### src/rtl/mfp_ahb_interconnect.sv
// ---------------------------------------------------------------------------
// mfp_ahb_interconnect
//
// AHB-lite single-master interconnect for the MIPSfpga platform.
//
// Address phase : HADDR is decoded combinationally against a per-slave
//                 base/mask table into the one-hot HSEL_S. The lowest matching
//                 index wins. An address that matches no slave goes to the
//                 built-in default slave (DS).
// Data phase    : the owner of the data phase (dsel) is registered on every
//                 HCLK edge where HREADY is high. HRDATA/HREADY/HRESP are
//                 muxed from that owner.
// Default slave : answers an unmapped NONSEQ/SEQ transfer with the two-cycle
//                 AHB ERROR response (wait+ERROR, then ready+ERROR). IDLE/BUSY
//                 to an unmapped address gets a zero-wait OKAY. Every
//                 accepted unmapped active transfer bumps a saturating counter
//                 and records its address and direction.
//
// Ports
//   HCLK, HRESETn          clock, synchronous active-low reset
//   HADDR, HTRANS, HWRITE  master address-phase signals
//   HRDATA, HREADY, HRESP  data-phase response to the master
//   HSEL_S                 one-hot slave select (address phase)
//   HRDATA_S, HREADYOUT_S,
//   HRESP_S                per-slave responses, slice i belongs to slave i
//   ERR_CNT, ERR_ADDR,
//   ERR_WR                 unmapped-access statistics
// ---------------------------------------------------------------------------
module mfp_ahb_interconnect #(
    parameter int                  N_SLV    = 4,
    parameter logic [N_SLV*32-1:0] SLV_BASE = {32'h1F400000, 32'h1F800000,
                                               32'h00000000, 32'h1FC00000},
    parameter logic [N_SLV*32-1:0] SLV_MASK = {32'h1FC00000, 32'h1FC00000,
                                               32'h10000000, 32'h1FC00000}
) (
    input  logic                  HCLK,
    input  logic                  HRESETn,

    input  logic [31:0]           HADDR,
    input  logic [1:0]            HTRANS,
    input  logic                  HWRITE,

    output logic [31:0]           HRDATA,
    output logic                  HREADY,
    output logic                  HRESP,

    output logic [N_SLV-1:0]      HSEL_S,
    input  logic [N_SLV*32-1:0]   HRDATA_S,
    input  logic [N_SLV-1:0]      HREADYOUT_S,
    input  logic [N_SLV-1:0]      HRESP_S,

    output logic [15:0]           ERR_CNT,
    output logic [31:0]           ERR_ADDR,
    output logic                  ERR_WR
);

    // Index of the default slave inside the data-phase owner vector.
    localparam int DS = N_SLV;

    if (N_SLV < 1 || N_SLV > 8) begin : g_bad_n_slv
        $error("mfp_ahb_interconnect: N_SLV must be in 1..8");
    end

    typedef enum logic [1:0] {
        DS_IDLE = 2'd0,
        DS_ERR1 = 2'd1,
        DS_ERR2 = 2'd2
    } ds_state_e;

    // -----------------------------------------------------------------------
    // Signals
    // -----------------------------------------------------------------------
    logic [N_SLV-1:0] dec_sel;     // address-phase decode, one-hot or zero
    logic             dec_ds;      // address-phase decode hits nothing

    logic [N_SLV:0]   dsel_q;      // data-phase owner, one-hot or zero
    logic [N_SLV:0]   dsel_d;

    ds_state_e        ds_state_q;
    ds_state_e        ds_state_d;
    logic             ds_hready;
    logic             ds_hresp;

    logic             hready_mux;
    logic             hresp_mux;
    logic [31:0]      hrdata_mux;

    logic             err_accept;  // unmapped active transfer accepted this edge

    logic [15:0]      err_cnt_q;
    logic [15:0]      err_cnt_d;
    logic [31:0]      err_addr_q;
    logic [31:0]      err_addr_d;
    logic             err_wr_q;
    logic             err_wr_d;

    // Only NONSEQ/SEQ versus IDLE/BUSY matters here, so HTRANS[0] is unused.
    logic             unused_htrans0;
    assign unused_htrans0 = HTRANS[0];

    // -----------------------------------------------------------------------
    // Address decode
    // -----------------------------------------------------------------------
    always_comb begin
        logic found;
        // NOTE: every variable written in a combinational block gets a value
        // on entry; a path that leaves one unassigned infers a latch.
        dec_sel = '0;
        found   = 1'b0;
        // Ascending scan with a found flag gives lowest-index priority and
        // guarantees at most one bit set even when table entries overlap.
        for (int i = 0; i < N_SLV; i++) begin
            if (!found && ((HADDR & SLV_MASK[i*32 +: 32]) == SLV_BASE[i*32 +: 32])) begin
                dec_sel[i] = 1'b1;
                found      = 1'b1;
            end
        end
        dec_ds = !found;
    end

    assign HSEL_S = dec_sel;

    // An unmapped transfer only costs an ERROR response when it is active
    // and its address phase is actually accepted.
    assign err_accept = hready_mux && dec_ds && HTRANS[1];

    // -----------------------------------------------------------------------
    // Data-phase owner
    // -----------------------------------------------------------------------
    always_comb begin
        dsel_d = dsel_q;
        if (hready_mux) begin
            dsel_d = {dec_ds, dec_sel};
        end
    end

    always_ff @(posedge HCLK) begin
        // NOTE: registers are written with non-blocking assignments so every
        // flop samples the pre-edge values, independent of block ordering.
        if (!HRESETn) begin
            dsel_q <= '0;
        end else begin
            dsel_q <= dsel_d;
        end
    end

    // -----------------------------------------------------------------------
    // Default-slave FSM: state register
    // -----------------------------------------------------------------------
    always_ff @(posedge HCLK) begin
        if (!HRESETn) begin
            ds_state_q <= DS_IDLE;
        end else begin
            ds_state_q <= ds_state_d;
        end
    end

    // Default-slave FSM: next state
    always_comb begin
        ds_state_d = ds_state_q;
        case (ds_state_q)
            DS_IDLE: if (err_accept) ds_state_d = DS_ERR1;
            // HREADY is low in DS_ERR1, so nothing new can be accepted here.
            DS_ERR1: ds_state_d = DS_ERR2;
            // DS_ERR2 completes the transfer; a following unmapped access
            // issued in this cycle starts its own ERROR response immediately.
            DS_ERR2: ds_state_d = err_accept ? DS_ERR1 : DS_IDLE;
            default: ds_state_d = DS_IDLE;
        endcase
    end

    // Default-slave FSM: outputs
    always_comb begin
        ds_hready = 1'b1;
        ds_hresp  = 1'b0;
        case (ds_state_q)
            DS_ERR1: begin
                ds_hready = 1'b0;
                ds_hresp  = 1'b1;
            end
            DS_ERR2: begin
                ds_hready = 1'b1;
                ds_hresp  = 1'b1;
            end
            default: begin
                ds_hready = 1'b1;
                ds_hresp  = 1'b0;
            end
        endcase
    end

    // -----------------------------------------------------------------------
    // Response mux. With no owner (after reset) the bus reads as an idle,
    // always-ready OKAY so the master's first address phase is accepted.
    // -----------------------------------------------------------------------
    always_comb begin
        hrdata_mux = '0;
        hready_mux = 1'b1;
        hresp_mux  = 1'b0;
        for (int i = 0; i < N_SLV; i++) begin
            if (dsel_q[i]) begin
                hrdata_mux = HRDATA_S[i*32 +: 32];
                hready_mux = HREADYOUT_S[i];
                hresp_mux  = HRESP_S[i];
            end
        end
        if (dsel_q[DS]) begin
            hready_mux = ds_hready;
            hresp_mux  = ds_hresp;
        end
    end

    assign HRDATA = hrdata_mux;
    assign HREADY = hready_mux;
    assign HRESP  = hresp_mux;

    // -----------------------------------------------------------------------
    // Error capture. err_accept is exactly the condition for entering
    // DS_ERR1, so the statistics track the FSM one-for-one.
    // -----------------------------------------------------------------------
    always_comb begin
        err_cnt_d  = err_cnt_q;
        err_addr_d = err_addr_q;
        err_wr_d   = err_wr_q;
        if (err_accept) begin
            err_addr_d = HADDR;
            err_wr_d   = HWRITE;
            if (err_cnt_q != 16'hFFFF) begin
                err_cnt_d = err_cnt_q + 16'd1;
            end
        end
    end

    always_ff @(posedge HCLK) begin
        if (!HRESETn) begin
            err_cnt_q  <= '0;
            err_addr_q <= '0;
            err_wr_q   <= 1'b0;
        end else begin
            err_cnt_q  <= err_cnt_d;
            err_addr_q <= err_addr_d;
            err_wr_q   <= err_wr_d;
        end
    end

    assign ERR_CNT  = err_cnt_q;
    assign ERR_ADDR = err_addr_q;
    assign ERR_WR   = err_wr_q;

endmodule

### config.mk
export PLATFORM = ihp-sg13g2
export DESIGN_NAME = mfp_ahb_interconnect
export DESIGN_NICKNAME = d
export VERILOG_FILES = /design/src/rtl/mfp_ahb_interconnect.sv
export SDC_FILE = /design/constraint.sdc
export NUM_CORES = 1
export LEC_CHECK = 0
export BUFFER_PORTS_ARGS = -buffer_cell sg13g2_buf_2
export CAP_MARGIN = 30
export CORE_MARGIN = 20
export CORE_UTILIZATION = 50
export CTS_BUF_LIST = sg13g2_buf_16
export DETAILED_ROUTE_END_ITERATION = 7
export PLACE_DENSITY = 0.95
export SLEW_MARGIN = 30
export SYNTH_ARGS = -nofsm -noshare
export SYNTH_HDL_FRONTEND = slang
export SYNTH_SLANG_ARGS = --single-unit
### constraint.sdc
create_clock -name HCLK -period 3.3 [get_ports HCLK]
set_input_delay 0.495 -clock HCLK [delete_from_list [all_inputs] [get_ports HCLK]]
set_output_delay 0.495 -clock HCLK [all_outputs]
set_load 0.02 [all_outputs]
### ihp-sg13g2_excerpts/config.mk
# From ihp-sg13g2/config.mk (excerpt)
# A value set with ?= is a default, which the design's own settings replace.
export DONT_USE_CELLS += \
sg13g2_lgcp_1 \
sg13g2_sighold \
sg13g2_slgcp_1 \
sg13g2_dfrbp_2
export CORE_MARGIN ?= 17.5
export PLACE_DENSITY ?= 0.65
export MIN_ROUTING_LAYER    ?= Metal2
export MAX_ROUTING_LAYER    ?= Metal5
### ihp-sg13g2_excerpts/tech.lef
# From ihp-sg13g2/lef/sg13g2_tech.lef (excerpt)
LAYER Metal2
  TYPE ROUTING ;
  DIRECTION VERTICAL ;
  PITCH 0.48 ;
  WIDTH 0.20 ;
END Metal2
LAYER Metal3
  TYPE ROUTING ;
  DIRECTION HORIZONTAL ;
  PITCH 0.42 ;
  WIDTH 0.20 ;
END Metal3
LAYER Metal4
  TYPE ROUTING ;
  DIRECTION VERTICAL ;
  PITCH 0.48 ;
  WIDTH 0.20 ;
END Metal4
LAYER Metal5
  TYPE ROUTING ;
  DIRECTION HORIZONTAL ;
  PITCH 0.42 ;
  WIDTH 0.20 ;
END Metal5
# From ihp-sg13g2/lef/sg13g2_stdcell.lef (excerpt)
SITE CoreSite
  CLASS CORE ;
  SIZE 0.48 BY 3.78 ;
END CoreSite
### ihp-sg13g2_excerpts/setRC.tcl
# From ihp-sg13g2/setRC.tcl (excerpt)
# kohm/um and pF/um, for estimates until the routed wires are extracted.
set_layer_rc -layer Metal2 -resistance 2.53519E-03 -capacitance 1.69121E-04
set_layer_rc -layer Metal3 -resistance 1.54329E-03 -capacitance 1.82832E-04
set_layer_rc -layer Metal4 -resistance 6.31424E-04 -capacitance 1.66454E-04
set_layer_rc -layer Metal5 -resistance 6.84051E-04 -capacitance 8.57431E-05
set_wire_rc -signal -resistance 2.07259E-03 -capacitance 1.73072E-04
set_wire_rc -clock -resistance 2.48603E-03 -capacitance 1.44812E-04
### ihp-sg13g2_excerpts/cells.lib
/* Excerpt of the cell library that the flow read, with its values unchanged. It holds, for a
   selection of cell families, the type with the most total area after synthesis of the first run.
   It also covers part of the worst setup path after synthesis of the first run. Delay tables are
   given for some arcs of that path. Of an arc's conditions, only those that set its delay on the
   path are kept. The other tables are samples, cut to their first index points. Everything else is
   left out. */
/* ihp-sg13g2/lib/sg13g2_stdcell_typ_1p20V_25C.lib */
library (sg13g2_stdcell_typ_1p20V_25C) {
  delay_model : table_lookup;
  capacitive_load_unit (1,pf);
  leakage_power_unit : "1pW";
  time_unit : "1ns";
  voltage_unit : "1V";
  input_threshold_pct_fall : 50;
  input_threshold_pct_rise : 50;
  nom_temperature : 25;
  nom_voltage : 1.2;
  output_threshold_pct_fall : 50;
  output_threshold_pct_rise : 50;
  slew_lower_threshold_pct_fall : 20;
  slew_lower_threshold_pct_rise : 20;
  slew_upper_threshold_pct_fall : 80;
  slew_upper_threshold_pct_rise : 80;
  operating_conditions (sg13g2_stdcell_typ_1p20V_25C) {
    process : 1;
    temperature : 25;
    voltage : 1.2;
  }
  lu_table_template (TIMING_DELAY_7x7ds1) {
    variable_1 : input_net_transition;
    variable_2 : total_output_net_capacitance;
  }
  power_lut_template (passive_POWER_7x1ds1) {
    variable_1 : input_transition_time;
  }
  cell (sg13g2_a21oi_1) {
    area : 9.072;
    cell_leakage_power : 114.477;
    pin (Y) {
      direction : "output";
      function : "!((A1*A2)+B1)";
    }
    pin (A1) {
      direction : "input";
      capacitance : 0.00301392;
    }
    pin (A2) {
      direction : "input";
      capacitance : 0.00304949;
    }
    pin (B1) {
      direction : "input";
      capacitance : 0.00287829;
    }
  }
  cell (sg13g2_a221oi_1) {
    area : 14.5152;
    pin (Y) {
      direction : "output";
      function : "!((A1*A2)+(B1*B2)+C1)";
      timing () {
        related_pin : "A2";
        timing_sense : negative_unate;
        timing_type : combinational;
        when : "(A1 * B1 * !B2 * !C1)";
        cell_rise (TIMING_DELAY_7x7ds1) {
          index_1 ("0.0186, 0.0966, 0.174, 0.3294, 0.6408, 1.263, 2.5074");
          index_2 ("0.001, 0.0234, 0.039, 0.0648, 0.108, 0.18, 0.3");
          values ( \
            "0.118621, 0.318279, 0.455509, 0.682144, 1.06126, 1.69295, 2.74547", \
            "0.148888, 0.349803, 0.48724, 0.714417, 1.09371, 1.72585, 2.77782", \
            "0.16945, 0.373222, 0.510878, 0.738071, 1.11769, 1.74922, 2.80309", \
            "0.200227, 0.415539, 0.554807, 0.782205, 1.16219, 1.79458, 2.84683", \
            "0.241427, 0.486626, 0.633852, 0.867223, 1.24912, 1.88153, 2.93511", \
            "0.2868, 0.592015, 0.759565, 1.01333, 1.41199, 2.05194, 3.10514", \
            "0.339234, 0.742133, 0.949066, 1.24206, 1.68704, 2.36914, 3.44898" \
          );
        }
      }
    }
    pin (A1) {
      direction : "input";
      capacitance : 0.00296655;
    }
    pin (A2) {
      direction : "input";
      capacitance : 0.00300247;
    }
    pin (B1) {
      direction : "input";
      capacitance : 0.00292453;
    }
    pin (B2) {
      direction : "input";
      capacitance : 0.00302059;
    }
    pin (C1) {
      direction : "input";
      capacitance : 0.0028559;
    }
  }
  cell (sg13g2_buf_8) {
    area : 23.5872;
    pin (X) {
      direction : "output";
      function : "A";
      timing () {
        related_pin : "A";
        timing_sense : positive_unate;
        timing_type : combinational;
        cell_fall (TIMING_DELAY_7x7ds1) {
          index_1 ("0.0186, 0.0966, 0.174, 0.3294, 0.6408, 1.263, 2.5074");
          index_2 ("0.001, 0.1872, 0.312, 0.5184, 0.864, 1.44, 2.4");
          values ( \
            "0.0630408, 0.128584, 0.164302, 0.222447, 0.319423, 0.480942, 0.749679", \
            "0.100198, 0.166951, 0.202729, 0.260967, 0.357986, 0.519298, 0.787991", \
            "0.124937, 0.193854, 0.229647, 0.287936, 0.384826, 0.546217, 0.814808", \
            "0.160674, 0.234479, 0.270332, 0.328381, 0.425315, 0.58644, 0.855168", \
            "0.209615, 0.292884, 0.329405, 0.386781, 0.483137, 0.643491, 0.912004", \
            "0.270826, 0.368124, 0.405768, 0.465241, 0.5607, 0.720198, 0.98756", \
            "0.347584, 0.465706, 0.509064, 0.569767, 0.666411, 0.82741, 1.09411" \
          );
        }
      }
    }
    pin (A) {
      direction : "input";
      capacitance : 0.00856578;
    }
  }
  cell (sg13g2_dfrbpq_1) {
    area : 48.9888;
    cell_leakage_power : 510.516;
    pin (Q) {
      direction : "output";
      function : "IQ";
    }
    pin (CLK) {
      direction : "input";
      capacitance : 0.00276968;
      internal_power () {
        rise_power (passive_POWER_7x1ds1) {
          index_1 ("0.0186, 0.0966, 0.174");
          values ( \
            "0.0110468, 0.0106605, 0.0106869" \
          );
        }
      }
    }
    pin (D) {
      direction : "input";
      capacitance : 0.00141962;
    }
    pin (RESET_B) {
      direction : "input";
      capacitance : 0.00508666;
    }
    ff (IQ,IQN) {
      clear : "RESET_B'";
      clocked_on : "CLK";
      next_state : "D";
    }
  }
  cell (sg13g2_o21ai_1) {
    area : 9.072;
    cell_leakage_power : 126.64;
    pin (Y) {
      direction : "output";
      function : "!((A1+A2)*B1)";
      timing () {
        related_pin : "A2";
        timing_sense : negative_unate;
        timing_type : combinational;
        cell_fall (TIMING_DELAY_7x7ds1) {
          index_1 ("0.0186, 0.0966, 0.174, 0.3294, 0.6408, 1.263, 2.5074");
          index_2 ("0.001, 0.0234, 0.039, 0.0648, 0.108, 0.18, 0.3");
          values ( \
            "0.0393224, 0.133673, 0.19786, 0.304057, 0.481726, 0.777599, 1.27088", \
            "0.0625656, 0.168741, 0.233757, 0.340186, 0.518086, 0.81456, 1.30742", \
            "0.0752713, 0.197652, 0.26575, 0.373535, 0.551716, 0.848064, 1.34173", \
            "0.0903018, 0.244209, 0.320506, 0.435625, 0.617644, 0.914489, 1.40805", \
            "0.105905, 0.314431, 0.408094, 0.540585, 0.739224, 1.04678, 1.54334", \
            "0.119384, 0.412472, 0.536391, 0.703169, 0.938571, 1.28172, 1.80436", \
            "0.127418, 0.532428, 0.707497, 0.935265, 1.23622, 1.65535, 2.25106" \
          );
        }
      }
    }
    pin (A1) {
      direction : "input";
      capacitance : 0.00337155;
    }
    pin (A2) {
      direction : "input";
      capacitance : 0.0033406;
    }
    pin (B1) {
      direction : "input";
      capacitance : 0.00320963;
    }
  }
}
=== Use of the excerpt's cells after synthesis of the first run ===
{| class="wikitable"
|+ Instances and area
! cell !! count !! total area (um^2)
|-
| dfrbpq_1 || 56 || 2,743.4
|-
| a21oi_1 || 74 || 671.3
|-
| o21ai_1 || 74 || 671.3
|-
| a221oi_1 || 4 || 58.1
|-
| buf_8 || 2 || 47.2
|-
| types not in the excerpt (24) || 326 || 2,988.9
|-
| total || 536 || 7,180.1
|}

=== Slew, load and delay along the worst setup path after synthesis of the first run ===
Ideal clock, no wire load.

* Path type: input to output
* Arrival at the input port: 0.4950 ns

{| class="wikitable"
|+ Arcs
! cell !! timing arc !! edge in and out !! slew at the input (ns) !! fanout !! load capacitance (pF) !! cell delay (ns) !! arrival at the output (ns)
|-
| inv_1 || A->Y || rise->fall || 0.0000 || 1 || 0.0030 || 0.0192 || 0.5142
|-
| a221oi_1 || A2->Y || fall->rise || 0.0125 || 2 || 0.0071 || 0.1702 || 0.6844
|-
| o21ai_1 || A2->Y || rise->fall || 0.1564 || 1 || 0.0036 || 0.0859 || 0.7703
|-
| buf_4 || A->X || fall->fall || 0.0487 || 9 || 0.0300 || 0.0971 || 0.8674
|-
| buf_8 || A->X || fall->fall || 0.0383 || 10 || 0.0433 || 0.0874 || 0.9548
|-
| buf_4 || A->X || fall->fall || 0.0322 || 10 || 0.0261 || 0.0864 || 1.0412
|-
| inv_1 || A->Y || fall->rise || 0.0350 || 1 || 0.0200 || 0.0833 || 1.1245
|}

* Data arrival time: 1.1245 ns
* Data required time: 2.8050 ns
* Path slack: 1.6805 ns

==> results of run 1 <==
==> final timing paths <==
check	from	endpoint	slack, ps
hold / removal	ds_state_q[0]$_SDFFE_PN0P_	ds_state_q[0]$_SDFFE_PN0P_	290
setup / recovery	dsel_q[3]$_SDFFE_PN0P_	HRDATA[7]	1030
hold reg to reg	ds_state_q[0]$_SDFFE_PN0P_	ds_state_q[0]$_SDFFE_PN0P_	290
setup reg to reg	dsel_q[0]$_SDFFE_PN0P_	ERR_ADDR[16]$_SDFFE_PN0P_	1390
==> power by group <==
part | total (mW) | switching (mW) | internal (mW)
Clock | 0.583 | 0.187 | 0.396
Sequential | 0.958 | 0.00947 | 0.949
Combinational | 0.240 | 0.130 | 0.110
Total | 1.78 | 0.326 | 1.45
==> per-layer routing <==
layer | global-route usage, % | vias up | share of wire, %
Metal3 | 19.3 | 155 | 48
Metal4 | 0.265 | 0 | 3.6
Metal1 | - | 2505 | -
Metal2 | 28.1 | 2219 | 48
Metal5 | 0 | - | 0
==> flip-flops by register name, summed over array words and instances (netlist names) <==
name / cells
ds_state_q: 2
ERR_WR: 1
ERR_CNT: 16
dsel_q: 5
ERR_ADDR: 32
==> cells in the mapped netlist, types with 5 or more instances <==
cell type   n  share of area [%]
a21oi_1    74                9.3
o21ai_1    74                9.3
dfrbpq_1   56                 38
inv_1      47                3.6
nor2_1     46                4.6
nand2_1    45                4.5
buf_1      36                3.6
or3_1      36                6.4
a22oi_1    33                5.0
and2_1     14                1.8
mux2_1     10                2.5
buf_2       9                1.1
nor3_1      7               0.88
and3_1      6                1.1
nor4_2      5                1.5
==> stage by stage <==
stage | power [mW] | util [%]
global placement | 1.19 | 73.4
finish | 1.78 | 76.4
global route | 1.83 | 76.4
floorplan | 1.08 | -
detailed placement | 1.20 | 73.4
CTS | 1.78 | 76.4
==> area by class of cell <==
| class | instances | share of cell area (%) |
|---|---|---|
| clock buffers | 9 | 3.94 |
| tie cells | 56 | 3.93 |
| multi-input cells | 381 | 36.0 |
| repair buffers | 323 | 27.2 |
| inverters | 47 | 2.47 |
| flip-flops and latches | 56 | 26.5 |
==> cell families after synthesis <==
logic type	Yosys count	share of synthesized area, %
AO/OA/AOI/OAI	188	25.0
buffers and inverters	98	9.80
other	1	0.101
flip-flops	56	38.2
AND/OR/NAND/NOR	183	24.3
multiplexers	10	2.53
==> flow_summary.json, run 1 <==
{
  "layout.cell_area.non_filler_um2": 10400,
  "sum_neg_setup_slack_ps": 0,
  "initial_antenna_violation_count": 0,
  "timing.critical_path.cells": "buf_1 -> buf_1 -> buf_1 -> buf_1 -> buf_1 -> buf_1 -> nand2_1 -> o21ai_1 -> buf_2",
  "worst_ir_drop_vdd_v": 0.00316,
  "part_of_the_yosys_area_used_for_sequential_elements_pct": 38.2,
  "detail_route.wirelength_um": 23100,
  "netlist-cell-type-count": 29,
  "wl_metal2_um": 11100,
  "drt.antenna.violating_nets": 0,
  "worst_setup_hold_path_clk_slew_ps": 20,
  "hold_violations": 0,
  "layout_min_cycle_time_ps": 2270,
  "drtIter0Drc": 337,
  "timing.final.ws_setup_ps": 1030,
  "ctsResizeCount": 0,
  "yosys_warnings": 1,
  "cts.htree.levels": 3,
  "tightest_slew_ps": 277,
  "timing.hold.worst_path_depth": 1,
  "finalSetupViolCount": 0,
  "cp_required_ps": 2800,
  "worst-path-buf-inv": 7,
  "timing.setup.critical_path_class": "reg2out",
  "grt_first_pass_wirelength_um": 33800,
  "final_min_period_over_clock_period_pct": 68.8,
  "maxCapViolations": 0,
  "route.detailed.drc": 0,
  "timing.critical_path.mode_cell": "buf_1",
  "final.fill_count": 617,
  "tap_cells": 0,
  "detailroute.via_count": 4879,
  "outcome": "complete, no violations",
  "synth_seq_cells": 56,
  "dp_hpwl_um": 19900,
  "tritoncts_buffer_count": 9,
  "ff_latch_area_um2": 2740,
  "clk_latency_ps": 160,
  "dp_cells": 863,
  "timing.fmax_ghz": 0.440,
  "worst_slew_margin_rel_pct": 88.9,
  "synthesis.instances": 536,
  "placement.cell_area_um2": 9940,
  "synthesis.area_um2": 7180,
  "num_io_pins": 260,
  "nets": 1047,
  "worstHoldPathType": "reg2reg",
  "max-clock-path-buffers": 2,
  "detailroute.wirelength.metal4_um": 838,
  "port_buffers": 258,
  "layout-drive-gt1-share_pct": 31.3,
  "cts_hold_repair.buffers": 0,
  "static-leakage-power_nw": 273,
  "die_area_um2": 25600,
  "end_kind": "output pin",
  "maxSlewViolCount": 0,
  "worstPathMaxFanout": 8,
  "critical_path.slowest_cell": "dfrbpq_1",
  "final_common_cell": "buf_2",
  "grt_remaining_overflow": 0,
  "critical_path_arrival_ps": 1780,
  "grt_start_max_net_pins": 9,
  "post_synth.cell_area_avg_um2": 13.4,
  "layout_skew_ps": 3.23,
  "chipWidth_um": 160,
  "gp_routability_congestion": 0.695,
  "dp_slack_ps": 1210,
  "rr_worst_depth": 9,
  "wl_per_cell_um": 26.4,
  "dieHeight_um": 160,
  "worst_path_largest_cell_delay_ps": 240,
  "cts_root_buffer": "buf_16",
  "first_pass_iteration_count_of_the_detailed_router": 4,
  "fanout_violations": 0,
  "synth_ff_type": "dfrbpq_1",
  "post-cts-setup-buffer-count": 0,
  "tritoncts": "built",
  "antenna-diode-count": 0,
  "routed-wl-metal3_um": 11100,
  "area_growth_syn_to_layout_pct": 44.2,
  "std_cell_rows": 30,
  "crit_cells": 9,
  "clock_sink_count": 56,
  "final_cells": 872,
  "most_frequent_cells_in_the_layout": "buf_2 (258), o21ai_1 (74), a21oi_1 (74)",
  "power.density_cell_area_nw_per_um2": 172,
  "routed_via_density": 5.60,
  "grt_setup_unrepaired": "false",
  "first_global_vias": 4683,
  "floorplan.core_area_um2": 13600,
  "final.hold.worst_slack_ps": 288,
  "gr-usage-all-layers_pct": 11.7,
  "floorplan.initialDensity_pct": 53.0,
  "cp_top_family": "buffers and inverters",
  "multiInputGateArea_um2": 3730,
  "setup.worst_path.start_class": "flop"
}
(Power assumes the default switching activity.)
==> run 2, diff against run 1 <==
--- a/config.mk
+++ b/config.mk
@@ -8,10 +8,10 @@
 export BUFFER_PORTS_ARGS = -buffer_cell sg13g2_buf_2
 export CAP_MARGIN = 30
 export CORE_MARGIN = 20
-export CORE_UTILIZATION = 50
+export CORE_UTILIZATION = 47
 export CTS_BUF_LIST = sg13g2_buf_16
 export DETAILED_ROUTE_END_ITERATION = 7
-export PLACE_DENSITY = 0.95
+export PLACE_DENSITY = 0.93
 export SLEW_MARGIN = 30
 export SYNTH_ARGS = -nofsm -noshare
 export SYNTH_HDL_FRONTEND = slang
==> constraint.sdc (replaced) <==
create_clock -name HCLK -period 2.25 [get_ports HCLK]
set_input_delay 0.3375 -clock HCLK [delete_from_list [all_inputs] [get_ports HCLK]]
set_output_delay 0.3375 -clock HCLK [all_outputs]
set_load 0.02 [all_outputs]
==> run 2 against run 1 <==
Against the previous run: sequential cell count is the same; clock power rose by 47%; wire length is 0.59% higher; largest cell class unchanged; combinational power grew 48%; non-clock buffer count increased by 4; die area rose by 4.8%; clock-buffer cell count unchanged; final cell count up 0.46%; register-to-register slack worse by 920 ps; utilization decreased by 4.5 points; highest routed layer is now Metal5; first-iteration DRC count shrank 6.2%.
==> flow_summary.json, run 2 (synthesized netlist as in run 1, its figures left out) <==
{
  "outcome": "complete, no violations",
  "die_area_um2": 26800,
  "first_pass_iteration_count_of_the_detailed_router": 4,
  "multiInputGateArea_um2": 3730,
  "end_kind": "output pin",
  "tritoncts": "built",
  "detail_route.wirelength_um": 23200,
  "worst_ir_drop_vdd_v": 0.00439,
  "worst_setup_hold_path_clk_slew_ps": 20,
  "grt_start_max_net_pins": 9,
  "tritoncts_buffer_count": 9,
  "tightest_slew_ps": 390,
  "final_min_period_over_clock_period_pct": 83.1,
  "power.density_cell_area_nw_per_um2": 252,
  "critical_path.reg2reg.startpoint": "dsel_q[1]$_SDFFE_PN0P_",
  "tap_cells": 0,
  "static-leakage-power_nw": 323,
  "layout_min_cycle_time_ps": 1870,
  "grt_remaining_overflow": 0,
  "max-clock-path-buffers": 2,
  "antenna-diode-count": 0,
  "cp_required_ps": 1910,
  "route.detailed.drc": 0,
  "gp_routability_congestion": 0.590,
  "num_io_pins": 260,
  "layout-drive-gt1-share_pct": 31.5,
  "worstPathMaxFanout": 8,
  "maxCapViolations": 0,
  "post-cts-setup-buffer-count": 0,
  "dp_slack_ps": 484,
  "dieHeight_um": 164,
  "hold_violations": 0,
  "critical_path_arrival_ps": 1530,
  "floorplan.initialDensity_pct": 49.7,
  "rr_worst_depth": 8,
  "largest_register_ffs": 32,
  "ff_latch_area_um2": 2740,
  "floorplan.core_area_um2": 14500,
  "routed_via_density": 5.62,
  "std_cell_rows": 31,
  "setup.worst_path.start_class": "flop",
  "timing.fmax_ghz": 0.535,
  "area_growth_syn_to_layout_pct": 44.6,
  "drt.antenna.violating_nets": 0,
  "timing.rr.end": "ERR_ADDR[19]$_SDFFE_PN0P_",
  "worstHoldPathType": "reg2reg",
  "r2r_setup_slack_ps": 470,
  "clock_sink_count": 56,
  "cts_hold_repair.buffers": 0,
  "timing.final.ws_setup_ps": 380,
  "nets": 1051,
  "port_buffers": 258,
  "final.fill_count": 699,
  "detailroute.via_count": 4922,
  "chipWidth_um": 164,
  "worst_slew_margin_rel_pct": 84.4,
  "finalSetupViolCount": 0,
  "worstSetupStartpoint": "dsel_q[2]$_SDFFE_PN0P_",
  "endpoint": "HRDATA[9]",
  "drtIter0Drc": 316,
  "layout_skew_ps": 1.60,
  "clk_latency_ps": 160,
  "first_global_vias": 4755,
  "ctsResizeCount": 0,
  "initial_antenna_violation_count": 0,
  "grt_setup_unrepaired": "false",
  "sum_neg_setup_slack_ps": 0,
  "dp_hpwl_um": 20100,
  "wl_per_cell_um": 26.5,
  "grt_first_pass_wirelength_um": 33800,
  "maxSlewViolCount": 0,
  "most_frequent_cells_in_the_layout": "buf_2 (261), o21ai_1 (74), a21oi_1 (74)",
  "final_common_cell": "buf_2",
  "timing.setup.critical_path_class": "reg2out",
  "fanout_violations": 0,
  "cts.htree.levels": 3,
  "cts_root_buffer": "buf_16",
  "gr-usage-all-layers_pct": 11.2
}
[run 2: area by class of cell]
class | instances | area share (%)
clock buffer | 9 | 3.93
sequential | 56 | 26.4
inverter | 47 | 2.46
timing repair buffer | 327 | 27.4
multi-input combinational | 381 | 35.9
tie | 56 | 3.91
[run 2: worst max-delay path, stage by stage (launching register included)]
cell and delay, ps:
dfrbpq_1 240, buf_1 190, buf_1 200, buf_1 190, buf_1 180, a21oi_1 100, o21ai_1 130, buf_2 140
[run 2: worst min path at each step]
| stage | slack, ps | from | to | cells past startpoint |
|---|---|---|---|---|
| after CTS | 300 | ERR_CNT[5]$_SDFFE_PN0P_ | ERR_CNT[5]$_SDFFE_PN0P_ | 2 |
| after global placement | 270 | ds_state_q[0]$_SDFFE_PN0P_ | ds_state_q[0]$_SDFFE_PN0P_ | 1 |
| after detailed placement | 300 | ERR_CNT[5]$_SDFFE_PN0P_ | ERR_CNT[5]$_SDFFE_PN0P_ | 2 |
| after floorplan | 250 | ds_state_q[0]$_SDFFE_PN0P_ | ds_state_q[0]$_SDFFE_PN0P_ | 1 |
| final | 300 | ds_state_q[0]$_SDFFE_PN0P_ | ds_state_q[0]$_SDFFE_PN0P_ | 1 |
| after global routing | 320 | ds_state_q[0]$_SDFFE_PN0P_ | ds_state_q[0]$_SDFFE_PN0P_ | 1 |
[run 2: routing by layer]
layer | global-route usage, % | wire, µm | up-vias
Metal5 | 0 | 10 | -
Metal4 | 0.0685 | 721 | 2
Metal3 | 17.7 | 10900 | 168
Metal2 | 28.3 | 11600 | 2233
Metal1 | - | - | 2519
[run 2: report_power, final]
group	total, mW	internal (mW)	switching (mW)
Combinational	0.355	0.163	0.191
Clock	0.855	0.581	0.273
Sequential	1.41	1.39	0.0153
Total	2.62	2.14	0.480
[run 2: stage by stage]
step	instances	power (mW)	hold WS (ps)	cell area [µm²]	utilization [%]
2_1_floorplan	591	1.58	251	7580	-
3_3_place_gp	867	1.75	274	9980	69.0
3_5_place_dp	867	1.76	296	9980	69.0
4_1_cts	876	2.62	303	10400	71.9
5_1_grt	876	2.69	319	10400	71.9
6_report	876	2.62	300	10400	71.9
==> run 3, diff against run 2 <==
==> constraint.sdc (replaced) <==
create_clock -name HCLK -period 1.8 [get_ports HCLK]
set_input_delay 0.27 -clock HCLK [delete_from_list [all_inputs] [get_ports HCLK]]
set_output_delay 0.27 -clock HCLK [all_outputs]
set_load 0.02 [all_outputs]
==> run 3 against run 2 <==
Against the previous run: clock skew rose by 3.8 ps; register-to-register slack got worse by 260 ps; clock power rose by 24%; total power rose by 25%; combinational power rose by 23%; setup slack got worse by 250 ps; non-clock buffer count rose by 3; via count fell by 1.7%; utilization rose by 0.20 points; sequential power rose by 25%; largest power group unchanged; highest routed layer is now Metal4.
==> flow_summary.json, run 3 (synthesized netlist as in run 1, its figures left out) <==
{
  "max-clock-path-buffers": 2,
  "fanout_violations": 0,
  "sum_neg_setup_slack_ps": 0,
  "maxCapViolations": 0,
  "placement.cell_area_um2": 9980,
  "gp_routability_congestion": 0.589,
  "setup.worst_path.start_class": "flop",
  "num_io_pins": 260,
  "tritoncts": "built",
  "dieHeight_um": 164,
  "worstSetupStartpoint": "dsel_q[1]$_SDFFE_PN0P_",
  "cts_root_buffer": "buf_16",
  "grt_start_max_net_pins": 9,
  "dp_hpwl_um": 19800,
  "floorplan.core_area_um2": 14500,
  "initial_antenna_violation_count": 0,
  "clock_sink_count": 56,
  "worstPathMaxFanout": 8,
  "maxSlewViolCount": 0,
  "power.density_cell_area_nw_per_um2": 313,
  "tap_cells": 0,
  "largest_register_ffs": 32,
  "drt.antenna.violating_nets": 0,
  "most_frequent_cells_in_the_layout": "buf_2 (265), o21ai_1 (74), a21oi_1 (74)",
  "finalSetupViolCount": 0,
  "area_growth_syn_to_layout_pct": 45.0,
  "final_cells": 879,
  "layout_skew_ps": 5.42,
  "worst_ir_drop_vdd_v": 0.0195,
  "clk_latency_ps": 160,
  "critical_path.reg2reg.startpoint": "dsel_q[1]$_SDFFE_PN0P_",
  "dp_cells": 867,
  "chipWidth_um": 164,
  "cts.htree.levels": 3,
  "cts_hold_repair.buffers": 0,
  "cp_required_ps": 1530,
  "gr-usage-all-layers_pct": 11.0,
  "final_min_period_over_clock_period_pct": 92.8,
  "tightest_slew_ps": 269,
  "floorplan.initialDensity_pct": 49.7,
  "timing.setup.critical_path_class": "reg2out",
  "antenna-diode-count": 0,
  "routed_via_density": 5.50,
  "wl_per_cell_um": 25.7,
  "critical_path_arrival_ps": 1400,
  "final_common_cell": "buf_2",
  "end_kind": "output pin",
  "final_util_pct": 72.1,
  "nets": 1054,
  "port_buffers": 258,
  "first_global_vias": 4760,
  "final.fill_count": 683,
  "worst_slew_margin_rel_pct": 89.3,
  "worst_setup_hold_path_clk_slew_ps": 20,
  "first_pass_iteration_count_of_the_detailed_router": 4,
  "layout.cell_area.non_filler_um2": 10400,
  "static-leakage-power_nw": 326,
  "drtIter0Drc": 284,
  "grt_first_pass_wirelength_um": 33200,
  "layout_min_cycle_time_ps": 1670,
  "grt_remaining_overflow": 0,
  "detailroute.via_count": 4838,
  "total_power_mw": 3.26,
  "outcome": "complete, no violations",
  "std_cell_rows": 31,
  "hold_violations": 0,
  "grt_setup_unrepaired": "false",
  "min_from": "ds_state_q[0]$_SDFFE_PN0P_",
  "layout-drive-gt1-share_pct": 31.9,
  "tritoncts_buffer_count": 9,
  "worstHoldPathType": "reg2reg",
  "timing.fmax_ghz": 0.599,
  "route.detailed.drc": 0,
  "detail_route.wirelength_um": 22600,
  "die_area_um2": 26800
}
==> run 3: cell count changes in the layout (fill, tap and decap cells not counted) <==
cell	delta
buf_1	-1
buf_2	+4
==> run 3: timing repair <==
item	CTS	global route
setup buffers	0	3
setup endpoints to repair	0	8
resized for setup	0	2
==> run 3: area by class of cell <==
cell class / instances / area [µm²] / share of cell area, %
clock buffer: 9 / 408 / 3.92
timing repair buffer: 330 / 2880 / 27.6
sequential: 56 / 2740 / 26.3
multi-input combinational: 381 / 3730 / 35.8
inverter: 47 / 256 / 2.46
tie: 56 / 406 / 3.90
==> run 3: where the power goes <==
part / internal, mW / switching [mW] / total, mW
combinational: 0.204 / 0.234 / 0.438
sequential: 1.74 / 0.0189 / 1.76
clock: 0.726 / 0.338 / 1.06
==> run 3: layer usage <==
metal | vias up | track usage, % | routed length [µm]
Metal1 | 2527 | - | -
Metal2 | 2175 | 27.1 | 10900
Metal3 | 136 | 17.6 | 10900
Metal4 | 0 | 0.274 | 795
Metal5 | - | 0 | 0
==> run 3: worst paths after layout <==
kind,slack [ps],endpoint,cells past startpoint
worst max-delay path,130,HRDATA[29],8
worst min-delay path,280,ds_state_q[0]$_SDFFE_PN0P_,1
worst max register to register,210,ERR_ADDR[18]$_SDFFE_PN0P_,9
worst min register to register,280,ds_state_q[0]$_SDFFE_PN0P_,1
==> run 3: through the flow <==
step | setup slack (ps) | hold slack (ps)
global route | 3.32 | 301
detailed placement | 199 | 283
global placement | 230 | 271
finish | 130 | 284
floorplan | 568 | 251
CTS | 2.55 | 292
==> run 3: critical path, cell delays in order, from the launching register on <==
cell	delay, ps
dfrbpq_1	270
buf_1	200
buf_2	170
buf_2	140
a22oi_1	90
nor2_1	70
a21oi_1	50
o21ai_1	120
buf_2	130
